File: src/rtl/wb_timer.sv
// wb_timer: Wishbone-style memory-mapped down-counting timer with prescaler.
//
// Register map (word index taken from wb_adr[TIMER_ADDR_LSB+1:TIMER_ADDR_LSB]):
//   0 CTRL   : bit0 EN, bit1 IE, bit2 AUTO, bits[15:8] PRESC
//   1 RELOAD : 32-bit reload value used when AUTO=1
//   2 COUNT  : 32-bit down counter
//   3 STATUS : bit0 ZERO (write 1 to clear)
//
// Ports:
//   sys_clk  : system clock, all logic on the rising edge
//   reset    : synchronous active-high reset
//   wb_stb   : strobe / chip select
//   wb_we    : 1 = write, 0 = read
//   wb_adr   : byte address, only the two register-select bits are decoded
//   wb_dat_i : write data (full-word writes only)
//   wb_ack   : single-cycle acknowledge, one cycle after a qualifying strobe
//   wb_dat_o : read data in the ack cycle, 32'h0 otherwise
//   irq      : registered level interrupt, ZERO & IE
//
// Handshake: a cycle with wb_stb=1 and wb_ack=0 is a qualifying access. Writes
// take effect at the end of that cycle; wb_ack (and read data) follow in the
// next cycle. Holding wb_stb high therefore yields one access every two cycles.
module wb_timer #(
  parameter int TIMER_ADDR_LSB = 2
) (
  input  logic        sys_clk,
  input  logic        reset,
  input  logic        wb_stb,
  input  logic        wb_we,
  input  logic [31:0] wb_adr,
  input  logic [31:0] wb_dat_i,
  output logic        wb_ack,
  output logic [31:0] wb_dat_o,
  output logic        irq
);

  localparam logic [1:0] SEL_CTRL   = 2'd0;
  localparam logic [1:0] SEL_RELOAD = 2'd1;
  localparam logic [1:0] SEL_COUNT  = 2'd2;
  localparam logic [1:0] SEL_STATUS = 2'd3;

  logic        en_q, en_d;
  logic        ie_q, ie_d;
  logic        auto_q, auto_d;
  logic [7:0]  presc_cfg_q, presc_cfg_d;
  logic [31:0] reload_q, reload_d;
  logic [31:0] count_q, count_d;
  logic        zero_q, zero_d;
  logic [7:0]  presc_q, presc_d;
  logic        ack_q, ack_d;
  logic [31:0] dat_o_q, dat_o_d;
  logic        irq_q, irq_d;

  logic        access;
  logic        wr;
  logic [1:0]  sel;
  logic        tick;
  logic        en_clr;
  logic [31:0] rd_data;

  assign sel    = wb_adr[TIMER_ADDR_LSB+1:TIMER_ADDR_LSB];
  assign access = wb_stb & ~ack_q;
  assign wr     = access & wb_we;
  assign tick   = en_q & (presc_q == presc_cfg_q);

  always_comb begin
    rd_data = 32'h0;
    case (sel)
      SEL_CTRL:   rd_data = {16'h0, presc_cfg_q, 5'h0, auto_q, ie_q, en_q};
      SEL_RELOAD: rd_data = reload_q;
      SEL_COUNT:  rd_data = count_q;
      SEL_STATUS: rd_data = {31'h0, zero_q};
      default:    rd_data = 32'h0;
    endcase
  end

  always_comb begin
    en_d        = en_q;
    ie_d        = ie_q;
    auto_d      = auto_q;
    presc_cfg_d = presc_cfg_q;
    reload_d    = reload_q;
    count_d     = count_q;
    zero_d      = zero_q;
    presc_d     = presc_q;
    en_clr      = 1'b0;

    // Prescaler restarts on every tick, while disabled, and on any CTRL write.
    if (!en_q || tick || (wr && sel == SEL_CTRL)) begin
      presc_d = 8'h0;
    end else begin
      presc_d = presc_q + 8'd1;
    end

    // W1C first so that a same-cycle hardware set below wins.
    if (wr && sel == SEL_STATUS && wb_dat_i[0]) begin
      zero_d = 1'b0;
    end

    if (tick) begin
      if (count_q != 32'h0) begin
        count_d = count_q - 32'd1;
      end else begin
        zero_d = 1'b1;
        if (auto_q) begin
          count_d = reload_q;
        end else begin
          en_clr = 1'b1;
        end
      end
    end

    if (en_clr) begin
      en_d = 1'b0;
    end

    // Software writes come last: a CTRL write decides EN outright (re-arm wins),
    // and a COUNT write discards the tick update.
    if (wr) begin
      case (sel)
        SEL_CTRL: begin
          en_d        = wb_dat_i[0];
          ie_d        = wb_dat_i[1];
          auto_d      = wb_dat_i[2];
          presc_cfg_d = wb_dat_i[15:8];
        end
        SEL_RELOAD: reload_d = wb_dat_i;
        SEL_COUNT:  count_d  = wb_dat_i;
        default:    ;
      endcase
    end

    ack_d   = access;
    dat_o_d = access ? rd_data : 32'h0;
    irq_d   = zero_q & ie_q;
  end

  always_ff @(posedge sys_clk) begin
    if (reset) begin
      en_q        <= 1'b0;
      ie_q        <= 1'b0;
      auto_q      <= 1'b0;
      presc_cfg_q <= 8'h0;
      reload_q    <= 32'h0;
      count_q     <= 32'h0;
      zero_q      <= 1'b0;
      presc_q     <= 8'h0;
      ack_q       <= 1'b0;
      dat_o_q     <= 32'h0;
      irq_q       <= 1'b0;
    end else begin
      en_q        <= en_d;
      ie_q        <= ie_d;
      auto_q      <= auto_d;
      presc_cfg_q <= presc_cfg_d;
      reload_q    <= reload_d;
      count_q     <= count_d;
      zero_q      <= zero_d;
      presc_q     <= presc_d;
      ack_q       <= ack_d;
      dat_o_q     <= dat_o_d;
      irq_q       <= irq_d;
    end
  end

  assign wb_ack   = ack_q;
  assign wb_dat_o = dat_o_q;
  assign irq      = irq_q;

endmodule
File: config.mk
export PLATFORM = ihp-sg13g2
export DESIGN_NAME = wb_timer
export DESIGN_NICKNAME = d
export VERILOG_FILES = /design/src/rtl/wb_timer.sv
export SDC_FILE = /design/constraint.sdc
export NUM_CORES = 1
export LEC_CHECK = 0
export BUFFER_PORTS_ARGS = -buffer_cell sg13g2_buf_2
export CAP_MARGIN = 20
export CORE_MARGIN = 24
export CORE_UTILIZATION = 50
export CTS_CLUSTER_DIAMETER = 40
export CTS_CLUSTER_SIZE = 4
export DETAILED_ROUTE_END_ITERATION = 10
export PLACE_DENSITY = 0.73
export SYNTH_ARGS = -nofsm -noshare
export SYNTH_HDL_FRONTEND = slang
export SYNTH_SLANG_ARGS = --single-unit
File: constraint.sdc
create_clock -name sys_clk -period 4.28 [get_ports sys_clk]
set_input_delay 0 -clock sys_clk [delete_from_list [all_inputs] [get_ports sys_clk]]
set_output_delay 0 -clock sys_clk [all_outputs]
set_load 0.1 [all_outputs]
File: ihp-sg13g2_excerpts/config.mk
# Excerpt of ihp-sg13g2/config.mk
# A value set with ?= is a default, which the design's own settings replace.
export DONT_USE_CELLS += \
sg13g2_lgcp_1 \
sg13g2_sighold \
sg13g2_slgcp_1 \
sg13g2_dfrbp_2
export CORE_MARGIN ?= 17.5
export PLACE_DENSITY ?= 0.65
export MIN_ROUTING_LAYER    ?= Metal2
export MAX_ROUTING_LAYER    ?= Metal5
File: ihp-sg13g2_excerpts/tech.lef
# Excerpt of ihp-sg13g2/lef/sg13g2_tech.lef
LAYER Metal1
  TYPE ROUTING ;
  DIRECTION HORIZONTAL ;
  PITCH 0.42 ;
  WIDTH 0.16 ;
END Metal1
LAYER Metal2
  TYPE ROUTING ;
  DIRECTION VERTICAL ;
  PITCH 0.48 ;
  WIDTH 0.20 ;
END Metal2
LAYER Metal3
  TYPE ROUTING ;
  DIRECTION HORIZONTAL ;
  PITCH 0.42 ;
  WIDTH 0.20 ;
END Metal3
LAYER Metal4
  TYPE ROUTING ;
  DIRECTION VERTICAL ;
  PITCH 0.48 ;
  WIDTH 0.20 ;
END Metal4
LAYER Metal5
  TYPE ROUTING ;
  DIRECTION HORIZONTAL ;
  PITCH 0.42 ;
  WIDTH 0.20 ;
END Metal5
# Excerpt of ihp-sg13g2/lef/sg13g2_stdcell.lef
SITE CoreSite
  CLASS CORE ;
  SIZE 0.48 BY 3.78 ;
END CoreSite
File: ihp-sg13g2_excerpts/setRC.tcl
# Excerpt of ihp-sg13g2/setRC.tcl
# Resistance in kohm and capacitance in pF, per um of wire. Final timing uses extracted values instead.
set_layer_rc -layer Metal2 -resistance 2.53519E-03 -capacitance 1.69121E-04
set_layer_rc -layer Metal3 -resistance 1.54329E-03 -capacitance 1.82832E-04
set_layer_rc -layer Metal4 -resistance 6.31424E-04 -capacitance 1.66454E-04
set_layer_rc -layer Metal5 -resistance 6.84051E-04 -capacitance 8.57431E-05
set_wire_rc -signal -resistance 2.07259E-03 -capacitance 1.73072E-04
set_wire_rc -clock -resistance 2.48603E-03 -capacitance 1.44812E-04
File: ihp-sg13g2_excerpts/cells.lib
/* Excerpt of the cell library that the flow read, with its values unchanged. Cells: for some kinds
   of gate, the type with the most instances after synthesis of the first run. Some cells of the
   worst setup path after layout of the first run are included. Some of that path's arcs have their
   delay table, in full. Further tables are examples, with their first few index points only.
   Everything else is left out. */
/* ihp-sg13g2/lib/sg13g2_stdcell_typ_1p20V_25C.lib */
library (sg13g2_stdcell_typ_1p20V_25C) {
  delay_model : table_lookup;
  capacitive_load_unit (1,pf);
  leakage_power_unit : "1pW";
  time_unit : "1ns";
  voltage_unit : "1V";
  nom_temperature : 25;
  nom_voltage : 1.2;
  operating_conditions (sg13g2_stdcell_typ_1p20V_25C) {
    process : 1;
    temperature : 25;
    voltage : 1.2;
  }
  power_lut_template (POWER_7x7ds1) {
    variable_1 : input_transition_time;
    variable_2 : total_output_net_capacitance;
  }
  lu_table_template (TIMING_DELAY_7x7ds1) {
    variable_1 : input_net_transition;
    variable_2 : total_output_net_capacitance;
  }
  power_lut_template (passive_POWER_7x1ds1) {
    variable_1 : input_transition_time;
  }
  cell (sg13g2_a21oi_1) {
    area : 9.072;
    cell_leakage_power : 114.477;
    pin (Y) {
      direction : "output";
      function : "!((A1*A2)+B1)";
    }
    pin (A1) {
      direction : "input";
      capacitance : 0.00301392;
      rise_capacitance : 0.00298592;
      fall_capacitance : 0.00304192;
    }
    pin (A2) {
      direction : "input";
      capacitance : 0.00304949;
      rise_capacitance : 0.00309582;
      fall_capacitance : 0.00300316;
    }
    pin (B1) {
      direction : "input";
      capacitance : 0.00287829;
      rise_capacitance : 0.0029488;
      fall_capacitance : 0.00280779;
    }
  }
  cell (sg13g2_buf_1) {
    area : 7.2576;
    pin (X) {
      direction : "output";
      function : "A";
      timing () {
        related_pin : "A";
        timing_sense : positive_unate;
        timing_type : combinational;
        cell_rise (TIMING_DELAY_7x7ds1) {
          index_1 ("0.0186, 0.0966, 0.174, 0.3294, 0.6408, 1.263, 2.5074");
          index_2 ("0.001, 0.0234, 0.039, 0.0648, 0.108, 0.18, 0.3");
          values ( \
            "0.0497009, 0.115315, 0.158891, 0.230819, 0.350969, 0.551218, 0.884669", \
            "0.0829743, 0.149228, 0.192875, 0.26469, 0.385024, 0.585176, 0.91895", \
            "0.103788, 0.170779, 0.214343, 0.286279, 0.406452, 0.606907, 0.940268", \
            "0.132908, 0.202704, 0.246186, 0.317797, 0.437829, 0.63809, 0.971759", \
            "0.172056, 0.249008, 0.292117, 0.363637, 0.483223, 0.683356, 1.01661", \
            "0.224761, 0.315172, 0.358203, 0.429152, 0.5489, 0.747993, 1.08054", \
            "0.295565, 0.406667, 0.45348, 0.525325, 0.64542, 0.845755, 1.1786" \
          );
        }
      }
    }
    pin (A) {
      direction : "input";
      capacitance : 0.00226339;
      rise_capacitance : 0.00229273;
      fall_capacitance : 0.00223405;
    }
  }
  cell (sg13g2_dfrbpq_1) {
    area : 48.9888;
    cell_leakage_power : 510.516;
    pin (Q) {
      direction : "output";
      function : "IQ";
    }
    pin (CLK) {
      direction : "input";
      capacitance : 0.00276968;
      rise_capacitance : 0.00296935;
      fall_capacitance : 0.00253673;
      internal_power () {
        rise_power (passive_POWER_7x1ds1) {
          index_1 ("0.0186, 0.0966");
          values ( \
            "0.0110468, 0.0106605" \
          );
        }
      }
    }
    pin (D) {
      direction : "input";
      capacitance : 0.00141962;
      rise_capacitance : 0.00140953;
      fall_capacitance : 0.00142972;
    }
    pin (RESET_B) {
      direction : "input";
      capacitance : 0.00508666;
      rise_capacitance : 0.00509659;
      fall_capacitance : 0.00507838;
    }
    ff (IQ,IQN) {
      clear : "RESET_B'";
      clocked_on : "CLK";
      next_state : "D";
    }
  }
  cell (sg13g2_nand2_1) {
    area : 7.2576;
    cell_leakage_power : 81.2456;
    pin (Y) {
      direction : "output";
      function : "!(A*B)";
      internal_power () {
        related_pin : "B";
        rise_power (POWER_7x7ds1) {
          index_1 ("0.0186, 0.0966, 0.174");
          index_2 ("0.001, 0.0234, 0.039");
          values ( \
            "0.00191815, 0.00206323, 0.00203896", \
            "0.00176814, 0.00192937, 0.00193448", \
            "0.00188254, 0.00186873, 0.00190522" \
          );
        }
      }
    }
    pin (A) {
      direction : "input";
      capacitance : 0.00288593;
      rise_capacitance : 0.00292764;
      fall_capacitance : 0.00284422;
    }
    pin (B) {
      direction : "input";
      capacitance : 0.00297812;
      rise_capacitance : 0.00309603;
      fall_capacitance : 0.0028602;
    }
  }
  cell (sg13g2_nand3_1) {
    area : 9.072;
    pin (Y) {
      direction : "output";
      function : "!(A*B*C)";
      timing () {
        related_pin : "B";
        timing_sense : negative_unate;
        timing_type : combinational;
        cell_rise (TIMING_DELAY_7x7ds1) {
          index_1 ("0.0186, 0.0966, 0.174, 0.3294, 0.6408, 1.263, 2.5074");
          index_2 ("0.001, 0.0234, 0.039, 0.0648, 0.108, 0.18, 0.3");
          values ( \
            "0.0295372, 0.0930953, 0.136422, 0.208544, 0.327595, 0.527243, 0.85908", \
            "0.057047, 0.136423, 0.18092, 0.252667, 0.372284, 0.571684, 0.903882", \
            "0.0721303, 0.171405, 0.220565, 0.294749, 0.414805, 0.614123, 0.946171", \
            "0.0919035, 0.226326, 0.287454, 0.373062, 0.500542, 0.702267, 1.03455", \
            "0.116275, 0.306293, 0.388494, 0.499949, 0.652717, 0.873069, 1.21365", \
            "0.142293, 0.409546, 0.527117, 0.676919, 0.880621, 1.15463, 1.53984", \
            "0.164137, 0.535143, 0.703779, 0.922972, 1.20536, 1.57533, 2.06682" \
          );
        }
      }
    }
    pin (A) {
      direction : "input";
      capacitance : 0.00287977;
      rise_capacitance : 0.00291574;
      fall_capacitance : 0.0028438;
    }
    pin (B) {
      direction : "input";
      capacitance : 0.00300949;
      rise_capacitance : 0.00311491;
      fall_capacitance : 0.00290407;
    }
    pin (C) {
      direction : "input";
      capacitance : 0.00297917;
      rise_capacitance : 0.00310025;
      fall_capacitance : 0.00285809;
    }
  }
  cell (sg13g2_nor2_1) {
    area : 7.2576;
    cell_leakage_power : 82.9235;
    pin (Y) {
      direction : "output";
      function : "!(A+B)";
    }
    pin (A) {
      direction : "input";
      capacitance : 0.00304068;
      rise_capacitance : 0.00301218;
      fall_capacitance : 0.00306918;
    }
    pin (B) {
      direction : "input";
      capacitance : 0.00291906;
      rise_capacitance : 0.00299277;
      fall_capacitance : 0.00284534;
    }
  }
  cell (sg13g2_nor4_1) {
    area : 10.8864;
    pin (Y) {
      direction : "output";
      function : "!(A+B+C+D)";
      timing () {
        related_pin : "C";
        timing_sense : negative_unate;
        timing_type : combinational;
        cell_rise (TIMING_DELAY_7x7ds1) {
          index_1 ("0.0186, 0.0966, 0.174, 0.3294, 0.6408, 1.263, 2.5074");
          index_2 ("0.001, 0.0234, 0.039, 0.0648, 0.108, 0.18, 0.3");
          values ( \
            "0.0976314, 0.364548, 0.54786, 0.850522, 1.35733, 2.20188, 3.60953", \
            "0.121566, 0.390387, 0.574334, 0.877756, 1.38513, 2.22972, 3.63807", \
            "0.138547, 0.414868, 0.598958, 0.902999, 1.41077, 2.25563, 3.66303", \
            "0.163263, 0.464243, 0.65016, 0.954189, 1.46602, 2.3075, 3.71508", \
            "0.196513, 0.553397, 0.750414, 1.06015, 1.56927, 2.41505, 3.82401", \
            "0.248166, 0.692321, 0.918785, 1.25439, 1.78005, 2.62844, 4.03674", \
            "0.331906, 0.897811, 1.17703, 1.5711, 2.1554, 3.04668, 4.46944" \
          );
        }
      }
    }
    pin (A) {
      direction : "input";
      capacitance : 0.00298675;
      rise_capacitance : 0.0029524;
      fall_capacitance : 0.00302109;
    }
    pin (B) {
      direction : "input";
      capacitance : 0.003003;
      rise_capacitance : 0.00299387;
      fall_capacitance : 0.00301212;
    }
    pin (C) {
      direction : "input";
      capacitance : 0.00297233;
      rise_capacitance : 0.00298617;
      fall_capacitance : 0.00295848;
    }
    pin (D) {
      direction : "input";
      capacitance : 0.00283259;
      rise_capacitance : 0.00292446;
      fall_capacitance : 0.00274073;
    }
  }
  cell (sg13g2_o21ai_1) {
    area : 9.072;
    cell_leakage_power : 126.64;
    pin (Y) {
      direction : "output";
      function : "!((A1+A2)*B1)";
    }
    pin (A1) {
      direction : "input";
      capacitance : 0.00337155;
      rise_capacitance : 0.00346418;
      fall_capacitance : 0.00327892;
    }
    pin (A2) {
      direction : "input";
      capacitance : 0.0033406;
      rise_capacitance : 0.00352754;
      fall_capacitance : 0.00315366;
    }
    pin (B1) {
      direction : "input";
      capacitance : 0.00320963;
      rise_capacitance : 0.00329962;
      fall_capacitance : 0.00311964;
    }
  }
}
Word level (Yosys, flattened, before mapping)
Index checks and enable logic that the tools add are counted.
- input port bits: 68
- memory bits (writable): 0
- word-level logic and storage cells: 50
- output and inout bits: 34
- bits in read-only memories: 0
- bits in latches: 0
- register bits after elaboration: 118
- memories: 0
- reductions and logical operators: 12
- muxes and demuxes: 15
- $mul: 0
- $lt $le $gt $ge: 0
- $add $sub $neg: 2
- divide/modulo/power cells: 0
- bitwise operators: 6
- equal/unequal tests: 4
- shift operators: 0
- operator list (cell ; number):
    32-bit 2-to-1 mux ; 5
    32-bit case mux with 4 select lines ; 1
    32-bit nonzero test ; 1
    32-bit by 1-bit subtractor with 32-bit output, second input constant ; 1
    1-bit 2-to-1 mux ; 9
    8-bit by 1-bit adder with 8-bit output, second input constant ; 1
    8-bit == test ; 1
    1-bit bitwise AND ; 4
    2-bit == test, second input constant ; 2
    2-bit AND reduction ; 2
    2-bit OR reduction ; 2
    1-bit logical AND ; 3
    2-bit by 1-bit == test with 1-bit output, second input constant ; 1
    2-bit zero test ; 1
    1-bit logical OR ; 2
    1-bit inverter ; 2
    1-bit zero test ; 1

Depth between registers and ports, before layout
Gate-level depths: netlist of the first run.
- depth after elaboration: 8
- mapped depth: 9
- depth with buffers taken out: 6

Worst setup path before layout of the first run
OpenSTA, ideal clock, no wires.
- kind: reg-to-reg
- start point: reg count_q[13]
- end point: reg count_q[29]
- setup slack: 2792 ps
- setup time: 119 ps
- cell stages (with the launch flop): 10
- arrival: 1369 ps
- path buffers: 3
- clock period less this slack: 1488 ps
- required time: 4161 ps
- cell sequence: dfrbpq_1 -> buf_16 -> nor4_2 -> nand4_1 -> buf_4 -> or2_2 -> buf_2 -> nor4_1 -> mux2_1 -> a21o_1
- word-level cells in the longest chain between the ends: 5
- elaborated cells on any way between the ends: 6
- classes of those cells: add/sub: 1; mux: 4; reduce/logical: 1
- RTL lines (item ; RTL line ; source):
    start: declaration ; 47 ; logic [31:0] count_q, count_d;
    start signal: assignment ; 157 ; count_q <= count_d;
    32-bit by 1-bit subtractor with 32-bit output or 32-bit nonzero test (tied branches) ; 102, 101 ;
    32-bit 2-to-1 mux * ; 101 ; if (count_q != 32'h0) begin
    32-bit 2-to-1 mux * ; 100 ; if (tick) begin
    32-bit 2-to-1 mux ; 120 ; case (sel)
    32-bit 2-to-1 mux * ; 119 ; if (wr) begin
Every way passes the cells marked *; elsewhere a longest branch is shown, timed or not.
A chain may end at the register's enable or synchronous reset.

Worst setup path in the final report of the first run
- start point: reg count_q[21]
- end point: reg count_q[10]
- word-level cells in the longest chain between the ends: 5
- RTL lines (item ; RTL line):
    32-bit nonzero test * ; 101
    32-bit 2-to-1 mux * ; 101
    32-bit 2-to-1 mux * ; 100
    32-bit 2-to-1 mux ; 120
    32-bit 2-to-1 mux * ; 119
Marks and branches as above.

Cells and area after synthesis of the first run, for the excerpt's cell types
- cells by type (library cell ; number ; area (µm²)):
    dfrbpq_1 ; 118 ; 5780.7
    nand2_1 ; 115 ; 834.6
    a21oi_1 ; 76 ; 689.5
    nor2_1 ; 60 ; 435.5
    o21ai_1 ; 50 ; 453.6
    buf_1 ; 45 ; 326.6
    nand3_1 ; 24 ; 217.7
    nor4_1 ; 18 ; 196.0
    other types (32) ; 206 ; 2513.5
    all cells ; 712 ; 11447.6

Slew, load and delay along the final worst setup path of the first run
Extracted parasitics: loads include the wires, and delays are computed at the effective capacitance, not at the whole load.
- kind: reg-to-reg
- launch clock arrival: 0.3750 ns
- arcs (library cell ; timing arc ; transitions ; wire delay to the input (ns) ; input slew (ns) ; fanout ; output load (pF) ; arc delay (ns) ; output arrival (ns)):
    dfrbpq_1 ; CLK to Q ; rise to fall ; 0.0000 ; 0.0262 ; 6 ; 0.0343 ; 0.2366 ; 0.6116
    nor4_1 ; A to Y ; fall to rise ; 0.0007 ; 0.1106 ; 3 ; 0.0135 ; 0.2931 ; 0.9055
    nand4_1 ; C to Y ; rise to fall ; 0.0002 ; 0.2758 ; 6 ; 0.0339 ; 0.4286 ; 1.3343
    nor4_1 ; C to Y ; fall to rise ; 0.0004 ; 0.4068 ; 6 ; 0.0310 ; 0.5773 ; 1.9120
    buf_1 ; A to X ; rise to rise ; 0.0003 ; 0.5722 ; 5 ; 0.0279 ; 0.2510 ; 2.1632
    a21oi_1 ; A2 to Y ; rise to fall ; 0.0002 ; 0.1234 ; 3 ; 0.0220 ; 0.1800 ; 2.3435
    nand3_1 ; B to Y ; fall to rise ; 0.0002 ; 0.1677 ; 1 ; 0.0038 ; 0.0833 ; 2.4270
    a21oi_1 ; A2 to Y ; rise to fall ; 0.0000 ; 0.0605 ; 1 ; 0.0034 ; 0.0698 ; 2.4969
- arrival: 2.4969 ns
- required time: 4.5175 ns
- setup slack: 2.0206 ns

==> results.txt, run 1 <==
* Outcome: finished with violations
- Violations in the final reports: max-fanout violations
- Post-detail-place hpwl: 19900 microns
* Post-route antenna net violation count: 0
* Area grow syn2layout: 30.4%
- At the pin with the least slew margin, the transition time is roughly 0.74 ns.
- Relative max-transition margin: around 70%
- For this run, the post-layout net count is about 1100.
- The initial utilization of the core area, before any placement, comes to between 50% and 60%.
- After technology mapping, the gate count stands at between 700 and 800.
- In the post-route analysis, the smallest setup slack over all paths is approximately 2.0 ns.
- Final count of pins violating max slew: 0
- In this run the mean area of a mapped cell was about 16 sq um.
- The critical path is of the flip-flop to flip-flop type.
- Number of CTS-inserted buffers: 49
- The clock passes through at most 3 buffers.
* Hold Violations, Final: 0
* Worst hold path class: input port to flip-flop
* Time the final worst path needs with I/O delays and setup: ~2.3 ns
* Cell count of the worst reg-to-reg path: 7
- The H-tree was split into 5 levels.
- Entering global routing, the biggest net connects 17 pins.
- Final number of setup-violating endpoints: 0
- Routed wl Metal4: 1350 microns
- Number of top-level pins: between 100 and 150
* Floorplan die height: 199 microns
- HP Start: wb_we
* First-pass GRT wire length: 42100 microns
- Max Clk Rate: 443 MHz
- After detailed routing, the number of vias per cell comes to 6.07.
- Cell area after synthesis: approximately 11000 sq um
- Layout Cell Area excl Fill: about 15000 sq um
- In this run, placement finished with an instance count of around 900.
- Along the worst hold path, the cell count comes to 4.
* Critical R2R Capture: count_q[10]$_SDFF_PP0_
- 0 antenna diodes ended up in the layout.
- Metal3 WL post-DR: 11600 microns
- Setup repair after global routing left no endpoint under its margin.
* Clk Tree Root Cell: buf_8
- Leak: 0.555 uW
- For this run the aggregate overflow at the end of global routing stands at 0.
* Initial antenna violation count: 0
- The worst setup path is captured at a flip-flop.
- Number of tapcells: 0
- The number of global-route vias before repair came to between 5000 and 6000.
- For this design, the sink count on the clock tree is 118.
- For this run, the number of Yosys warnings is 1.
- Maximum ir drop on the vdd rail: 0.00539 V
- Final cell count without fillers: ~990
- Most used flip-flop cell after synthesis: dfrbpq_1
* Number of design rule violations left after detail routing: 0
- Final estimated routing congestion in global placement: approximately 0.52
* Die X-Extent: between 150 and 200 microns
- Max_cap viols: 0
* Synth top area cells: dfrbpq_1, nand2_1, a21oi_1
* GRT Overall Usage: under 10%
* Post-place instance area: ~13000 sq um
- Sort of element at the start of the critical path: flip-flop
- The worst path uses 52.8% of the clock period.
* Number of unique standard cell types used by synthesis: 40
- Timing analysis after detailed placement gives a worst setup slack of 2.07 ns.
- For this run, the register share of the synthesized area comes to between 50% and 60%.
* Worst-case hold slack: between 0.05 and 0.06 ns
- Iteration-0 DRC Markers: between 400 and 500
- Reg-to-reg setup timing slack: a little over 2 ns
- RR Startpoint: count_q[21]$_SDFF_PP0_
- Data on the critical path is required at its endpoint by ~4.5 ns.
- Number of flip-flops and latches in the synthesized netlist: ~120
- Power spread over the standard cell area amounts to around 220 nW/um^2.
- The commonest cells after synthesis are dfrbpq_1, nand2_1, a21oi_1, nor2_1, o21ai_1.
- Count of input and output buffers: 71
- After clock tree synthesis, the clock-pin slew on the worst setup and hold paths is approximately 0.030 ns.
- Summed over its instances, the top area cell type makes up 50.5% of the synthesized netlist area.
- Setup TNS: 0 ns
- The post-route netlist has between 10% and 20% of its cells at a drive strength greater than 1.
* Critical path fanouts, max: 6
- Number of standard-cell rows in the floorplan: 39
* Clock tree from TritonCTS: done
- For this block, the routed nets add up to roughly 27000 microns of wire.
- Clock skew on the completed layout was measured at ~0.014 ns.
- Data on the critical path arrives at its endpoint at roughly 2.5 ns.
* Placeable Area: ~22000 sq um
* Most used standard cell by instance count after synthesis: dfrbpq_1
* Pre-Repair DR Iteration Count: 5
- The floorplan step defined a die boundary enclosing between 30000 and 40000 sq um.
* Via count: roughly 6000
- Skew-Pair Late Insertion Delay: 0.37 ns
* Count of instances resized after the clock tree is built: 0
- Min-Delay Endpoint: zero_q$_SDFF_PP0_
- The detailed router put a total of ~14000 microns of wire on Metal2.
- Wirelength per Cell: roughly 27 microns
* Max-fanout violation count: 1
- Cell accounting for the most synthesized area: dfrbpq_1
[critical path, cell delays in order, from the launching register on]
cell and delay [ns]:
dfrbpq_1 0.24, nor4_1 0.29, nand4_1 0.43, nor4_1 0.58, buf_1 0.25, a21oi_1 0.18, nand3_1 0.08, a21oi_1 0.07
[where the power goes]
group / switching (uW) / internal (uW)
Combinational: 140 / 85.9
Sequential: 14.8 / 1520
Clock: 441 / 1110
Total: 595 / 2720
[cell families after synthesis]
group	after synthesis	synth area share, %
muxes	21	3.52
other	1	0.0634
AOI/OAI and AO/OA	172	14.6
buffers and inverters	78	5.98
DFF	118	50.5
and+or+nand+nor	303	22.9
xor gates and xnor gates	19	2.41
[sequential cells by signal, indices dropped and copies added (netlist names)]
signal,count
presc_q,8
en_q,1
wb_dat_o,32
ie_q,1
count_q,32
presc_cfg_q,8
zero_q,1
auto_q,1
reload_q,32
irq,1
wb_ack,1
[cells in the final DEF, fill, tap and decap left out, drive strengths merged, types with 20 or more instances in the layout]
master         n
mux2          20
nor2          61
nor3          21
inv           29
dlygate4sd3   37
buf          175
nand2        116
dfrbpq       118
a22oi         33
nor4          23
a21oi         76
tiehi        118
nand3         24
o21ai         50
[metrics by stage]
| step | total power [uW] | utilization (%) |
|---|---|---|
| finish | 3320 | 67.0 |
| CTS | 3320 | 67.0 |
| floorplan | 1700 | - |
| global placement | 1740 | 57.3 |
| global route | 3410 | 67.0 |
| detailed placement | 1740 | 57.3 |
[metal layers]
metal	track usage, %	share of wire, %
Metal2	23.8	52
Metal3	14.2	43
Metal4	0.202	5.0
Metal5	0	0.078
[worst max path at each step]
| stage | startpoint | to | slack (ns) | cells past startpoint |
|---|---|---|---|---|
| CTS | count_q[21]$_SDFF_PP0_ | count_q[10]$_SDFF_PP0_ | 2.04 | 7 |
| finish | count_q[21]$_SDFF_PP0_ | count_q[10]$_SDFF_PP0_ | 2.02 | 7 |
| detailed placement | count_q[21]$_SDFF_PP0_ | count_q[10]$_SDFF_PP0_ | 2.07 | 7 |
| global route | count_q[21]$_SDFF_PP0_ | count_q[10]$_SDFF_PP0_ | 1.84 | 7 |
| floorplan | count_q[13]$_SDFF_PP0_ | count_q[29]$_SDFF_PP0_ | 2.79 | 9 |
| global placement | count_q[13]$_SDFF_PP0_ | count_q[10]$_SDFF_PP0_ | 2.10 | 7 |
[timing repair]
item / 4_1_cts / 5_1_grt
hold buffers: 37 / 0
setup buffers: 0 / 0
endpoints found under the setup margin: 0 / 0
hold endpoints to repair: 80 / 0
[final cells by class]
cell class / instances / area [sq um]
inverters: 19 / 105
fillers: 1102 / 7360
repair buffers: 163 / 1650
multi-input cells: 515 / 4980
clock inverters: 10 / 54.4
tie cells: 118 / 856
flip-flops and latches: 118 / 5780
clock buffers: 49 / 1500
Note: power is estimated with default switching activity, not from simulation.
==> run 2: changes to the inputs <==
==> constraint.sdc (replaced) <==
create_clock -name sys_clk -period 2.3 [get_ports sys_clk]
set_input_delay 0 -clock sys_clk [delete_from_list [all_inputs] [get_ports sys_clk]]
set_output_delay 0 -clock sys_clk [all_outputs]
set_load 0.1 [all_outputs]
==> run 2 against run 1 <==
Effect of this change:
- via count decreased by 1.9%
- critical endpoint is now reload_q[7]$_SDFFE_PP0P_
- the run still ends with max-fanout violations unresolved
- flip-flop and latch count unchanged
- combinational power rose by 87%
==> results.txt, run 2 (synthesis gave the netlist of run 1 again) <==
- In the final layout, the share of cells above drive strength 1 is 13.5%.
- Iteration-0 DRC Markers: 465
- Final cell count without fillers: around 1000
- Number of CTS-inserted buffers: 49
- Critical path fanouts, max: 7
* GRT Overall Usage: under 10%
- Final number of setup-violating endpoints: 0
- Post-route antenna net violation count: 0
- STA puts the critical path data required time at ~2.6 ns.
- Power share of the sequential group: roughly 46%
- approximately 100 I/O pins were placed.
- Total power density per cell area: around 410 nW/um^2
* Clock tree from TritonCTS: done
- Placed insts: 900
- The final route contains between 5000 and 6000 vias.
- Outcome: finished with violations
* Relative max-transition margin: between 70% and 80%
- Max_cap viols: 0
- STA classifies the critical path startpoint as a flip-flop.
- Number of design rule violations left after detail routing: 0
* Violations in the final reports: max-fanout violations
- Once the clock tree was built, the setup fixing pass inserted 0 buffers.
- Clock-pin slew was measured on the worst setup and hold paths at approximately 0.020 ns.
* Arrival time of data at the critical path endpoint: about 2.2 ns
* Ordered list of cells on the worst path: nand3b_1 -> nor3_1 -> buf_1 -> nand2_1 -> a21oi_1 -> dlygate4sd3_1
- Final count of pins violating max slew: 0
* Pre-Repair DR Iteration Count: 5
- For this run, the slowest stage of the critical path takes 0.61 ns.
* Time the final worst path needs with I/O delays and setup: 1.98 ns
* Setup TNS: 0 ns
- Cell family with most CP delay: simple AND/OR/NAND/NOR gates
- Hold Violations, Final: 0
- The initial utilization of the core area, before any placement, comes to around 51%.
- Relative to the synthesized area, the layout overhead comes to 30.6%.
- The analysis attributes to cell leakage a power of 0.549 uW.
- IR analysis of the VDD net gives a maximum drop of 0.0110 V.
- Based on the critical path, the design can be clocked at up to 504 MHz.
- Worst hold path class: input port to flip-flop
* Number of nets in the final layout: roughly 1100
* Remaining Overflow, GRT: 0
- The max-fanout violation count was 1.
* Vias in the first global route: approximately 6000
* Gate power share: under 10%
* Count of filler cells inserted in the layout: around 1100
- The flow inserted 0 tap cells.
* Floorplan die height: around 200 microns
- In this run the horizontal extent of the chip is about 200 microns.
- The HPWL after detailed placement is roughly 20000 microns.
- The number of buffers and inverters on the critical path is 2.
- Sw Pwr: approximately 1100 uW
* Count of input and output buffers: about 70
- Final clock skew: around 0.0053 ns
* Number of standard-cell rows in the floorplan: 39
* Diode insertion count for antenna repair: 0
- The longest clock path from root to sink contains 3 buffers.
- Clock share of power: a little under half
- At the pin with the least slew margin, the transition time is 0.692 ns.
* Slowest CP cell: nor3_1
- The routed design uses roughly 12000 microns of Metal3 wire.
* Clk Tree Root Cell: buf_8
* Overall routed net length: 26900 microns
* First-pass GRT wire length: roughly 42000 microns
- Initial antenna violation count: 0
- STA classifies the critical path endpoint as a flip-flop.
- Largest net degree at the start of global routing: 17
* Number of sinks on the clock net: ~120
- Placeable Area: roughly 22000 sq um
* Final estimated routing congestion in global placement: between 0.5 and 0.6
* Wire length the detailed router placed on Metal2: between 10000 and 15000 microns
- The setup path with the least slack is of type flip-flop to flip-flop.
- Wirelength per Cell: approximately 27 microns
- After detailed routing, the number of vias per cell comes to slightly below 6.
- In the layout the commonest cells are dfrbpq_1, tiehi, nand2_1.
- Total die area: between 30000 and 40000 sq um
- Skew-Pair Late Insertion Delay: 0.37 ns
- The H-tree generated during clock tree synthesis spans 5 levels.
- Unrepaired setup endpoints after global routing: false
- Net switching is around 18% of the power.
- Post-route clock period utilization: 86.3%
* Uppermost layer routed: Metal5
- Detailed routing placed a total of ~1300 microns of wire on Metal4.
- Worst-case hold slack: between 0.015 and 0.02 ns
- Int Power: just over 5000 uW
==> run 2: final cells by class <==
type	instances	area, sq um	share of cell area, %
Tie cell	118	856	5.73
Multi-Input combinational cell	515	4980	33.3
Inverter	19	105	0.704
Clock inverter	10	54.4	0.364
Timing Repair Buffer	167	1680	11.2
Sequential cell	118	5780	38.7
Clock buffer	49	1500	10.1
==> run 2: power by group through the flow <==
| stage | logic [uW] | registers [uW] | clock network (uW) |
|---|---|---|---|
| CTS | 410 | 2860 | 2920 |
| global placement | 362 | 2880 | 0 |
| floorplan | 278 | 2880 | 0 |
| finish | 422 | 2860 | 2900 |
| detailed placement | 370 | 2880 | 0 |
| global route | 463 | 2860 | 3030 |
==> run 2: worst min-delay path: cells and delay by family <==
family	cells	cell delay, ns
buf+inv	1	0.06
simple gates	2	0.15
compound gates	1	0.13
==> run 2: through the flow <==
step | util, % | power (uW) | area, sq um | worst slack [ns]
finish | 67.1 | 6180 | 15000 | 0.315
detailed placement | 57.4 | 3250 | 12800 | 0.448
floorplan | - | 3160 | 12300 | 0.812
global placement | 57.4 | 3240 | 12800 | 0.538
CTS | 67.1 | 6190 | 15000 | 0.361
global route | 67.1 | 6350 | 15000 | 0.205
==> run 2: final timing paths <==
check                                  startpoint                       end  slack [ns]  cells after the start
worst max register to register  wb_ack$_SDFF_PP0_  reload_q[7]$_SDFFE_PP0P_        0.32                      6
worst max-delay path            wb_ack$_SDFF_PP0_  reload_q[7]$_SDFFE_PP0P_        0.32                      6
worst min register to register  ie_q$_SDFFE_PP0P_            irq$_SDFF_PP0_        0.30                      1
worst min-delay path                        wb_we     count_q[9]$_SDFF_PP0_        0.02                      4
==> run 2: per-layer routing <==
layer,up-vias,GRT usage (%)
Metal2,2693,23.7
Metal5,-,0
Metal1,3004,-
Metal3,206,14.3
Metal4,2,0.236
==> run 2: what timing repair did <==
item | CTS | global route
resized for setup | 0 | 0
endpoints found under the hold margin | 80 | 0
hold buffers | 37 | 0
==> run 3: changes to the inputs <==
--- a/config.mk
+++ b/config.mk
@@ -13,6 +13,7 @@
 export CTS_CLUSTER_SIZE = 4
 export DETAILED_ROUTE_END_ITERATION = 10
 export PLACE_DENSITY = 0.73
+export RECOVER_POWER = 100
 export SYNTH_ARGS = -nofsm -noshare
 export SYNTH_HDL_FRONTEND = slang
 export SYNTH_SLANG_ARGS = --single-unit
==> run 3 against run 2 <==
Effect of this change:
- the flow still finishes with violations (max-fanout violations)
- final area down 0.61%
- count of clock-buffer cells in the layout unchanged
- critical path depth is the same
==> results.txt, run 3 (synthesis gave the netlist of run 1 again) <==
- Outcome: finished with violations
- The checks that failed: max-fanout violations.
* Count of filler cells inserted in the layout: about 1100
- Hold Violations, Final: 0
* Via/cell ratio: slightly below 6
- Clock tree from TritonCTS: done
* Number of sinks on the clock net: between 100 and 150
- The floorplan step defined a die boundary enclosing 39700 sq um.
* Worst setup path class: flip-flop to flip-flop
* Max clock buf depth: 3
- Max Clk Rate: 506 MHz
- In this run the vertical extent of the chip is approximately 200 microns.
- Arrival time of data at the critical path endpoint: roughly 2.2 ns
- The smallest clock period supported by the final layout is computed as between 1.5 and 2 ns.
- Leaving out fill and tap cells, the most frequent cells in the layout are dfrbpq_1, tiehi, nand2_1.
- Final clock skew: roughly 0.0044 ns
- The max-slew violation total from the final report came to 0.
* Remaining Overflow, GRT: 0
* Final estimated routing congestion in global placement: a little over 0.5
* Die X-Extent: between 150 and 200 microns
- Ratio of cells with drive above 1 in the final layout: under 10%
- The tool flagged a number of max-cap violations equal to 0.
- For this design the static power due to leakage is between 0.5 and 0.6 uW.
- GRT Overall Usage: under 10%
- After routing, the total negative slack on setup checks comes to 0 ns.
- The first global-routing pass estimated 41900 microns of wire.
* Sort of element at the start of the critical path: flip-flop
- The count of nets left with antenna violations once routing finished came out at 0.
- Fin util: 66.7%
* Footprint of the multi-input gates: between 4000 and 5000 sq um
- The number of antenna violations at the first check in global routing was 0.
- OpenSTA, run right after detailed placement, puts the worst setup slack at roughly 0.45 ns.
* Count of input and output buffers: 71
- The number of clock buffers added by TritonCTS is just under 50.
- The max-fanout violation count was 1.
- Placeable Area: about 22000 sq um
* Overall routed net length: ~27000 microns
- Post-route clock period utilization: between 80% and 90%
- CTS H-tree lvls: 5
- Number of tapcells: 0
* Wirelength per Cell: 27.0 microns
- Area used by sequential logic in the layout: about 5800 sq um
- Worst hold path class: input port to flip-flop
- In the routed design, unresolved DRC markers number 0.
- Setup repair after global routing left no endpoint under its margin.
- Compared with the post-synthesis result, the final layout area differs by 29.8%.
* Diode insertion count for antenna repair: 0
- After clock tree synthesis, the clock-pin slew on the worst setup and hold paths is roughly 0.020 ns.
- Cell count of the worst reg-to-reg path: 6
- Post-detail-place hpwl: ~20000 microns
- For this configuration, the core starts out at a cell density of just over 50%.
* Critical path fanouts, max: 7
* Iteration-0 DRC Markers: between 400 and 500
- Least-Margin Pin Slew: 0.684 ns
- For this design the top-level I/O count stands at around 100.
* Pre-Repair DR Iteration Count: 5
- Setup violations remaining at the end of the flow were counted as 0.
- Skew-Pair Late Insertion Delay: 0.37 ns
- Along the worst hold path, the cell count comes to 4.
- Final Worst Setup Slack: ~0.32 ns
- Clk Tree Root Cell: buf_8
* Relative max-transition margin: 72.7%
- Power spread over the standard cell area amounts to just over 400 nW/um^2.
* Vias in the first global route: 6045
* Number of nets in the final layout: about 1100
- Critical Path Sink Type: flip-flop
- STA puts the critical path data required time at between 2 and 3 ns.
- After floorplanning, the core was divided into 39 placement rows.
- Largest net degree at the start of global routing: 17
* Via count: roughly 5900
- Maximum ir drop on the vdd rail: 0.0110 V
## run 3: path summary, 6_finish.rpt
path                                   startpoint                        to  slack (ns)
worst max register to register  wb_ack$_SDFF_PP0_  reload_q[7]$_SDFFE_PP0P_        0.32
worst min-delay path                        wb_we     count_q[9]$_SDFF_PP0_        0.02
worst max-delay path            wb_ack$_SDFF_PP0_  reload_q[7]$_SDFFE_PP0P_        0.32
worst min register to register  ie_q$_SDFFE_PP0P_            irq$_SDFF_PP0_        0.30
## run 3: final cells by class
cell class / instances / share of cell area (%)
Sequential cell: 118 / 38.9
Multi-Input combinational cell: 515 / 33.3
Timing Repair Buffer: 167 / 10.9
Clock buffer: 49 / 10.1
Tie cell: 118 / 5.76
Inverter: 19 / 0.696
Clock inverter: 10 / 0.366
## run 3: critical path, cell delays in order (launching register included)
cell and delay (ns):
dfrbpq_1 0.18, nand3b_1 0.25, nor3_1 0.61, buf_1 0.28, nand2_1 0.09, a21oi_1 0.07, dlygate4sd3_1 0.38
## run 3: metrics by stage
| stage | area [sq um] | std cells | hold WS [ns] | total power [uW] |
|---|---|---|---|---|
| 3_5_place_dp | 12800 | 900 | 0.180 | 3250 |
| 3_3_place_gp | 12800 | 900 | 0.174 | 3240 |
| 2_1_floorplan | 12300 | 829 | 0.0956 | 3160 |
| 6_report | 14900 | 996 | 0.0173 | 6180 |
| 4_1_cts | 15000 | 996 | 0.00648 | 6190 |
| 5_1_grt | 14900 | 996 | 0.0292 | 6350 |
## run 3: report_power, final
group	switching [uW]	internal [uW]
sequential	27.7	2830
combinational	260	159
clock	834	2070
total	1120	5060
## run 3: layer usage
metal	vias to the layer above	wire length, microns	GRT usage, %
Metal2	2728	14000	23.7
Metal3	200	11600	14.3
Metal4	0	1230	0.236
Metal5	-	0	0
Metal1	3005	-	-
## run 3: repair_timing
action	CTS	global route
hold buffers	37	0
gates resized for setup	0	0
endpoints found under the hold margin	80	0
setup buffers	0	0
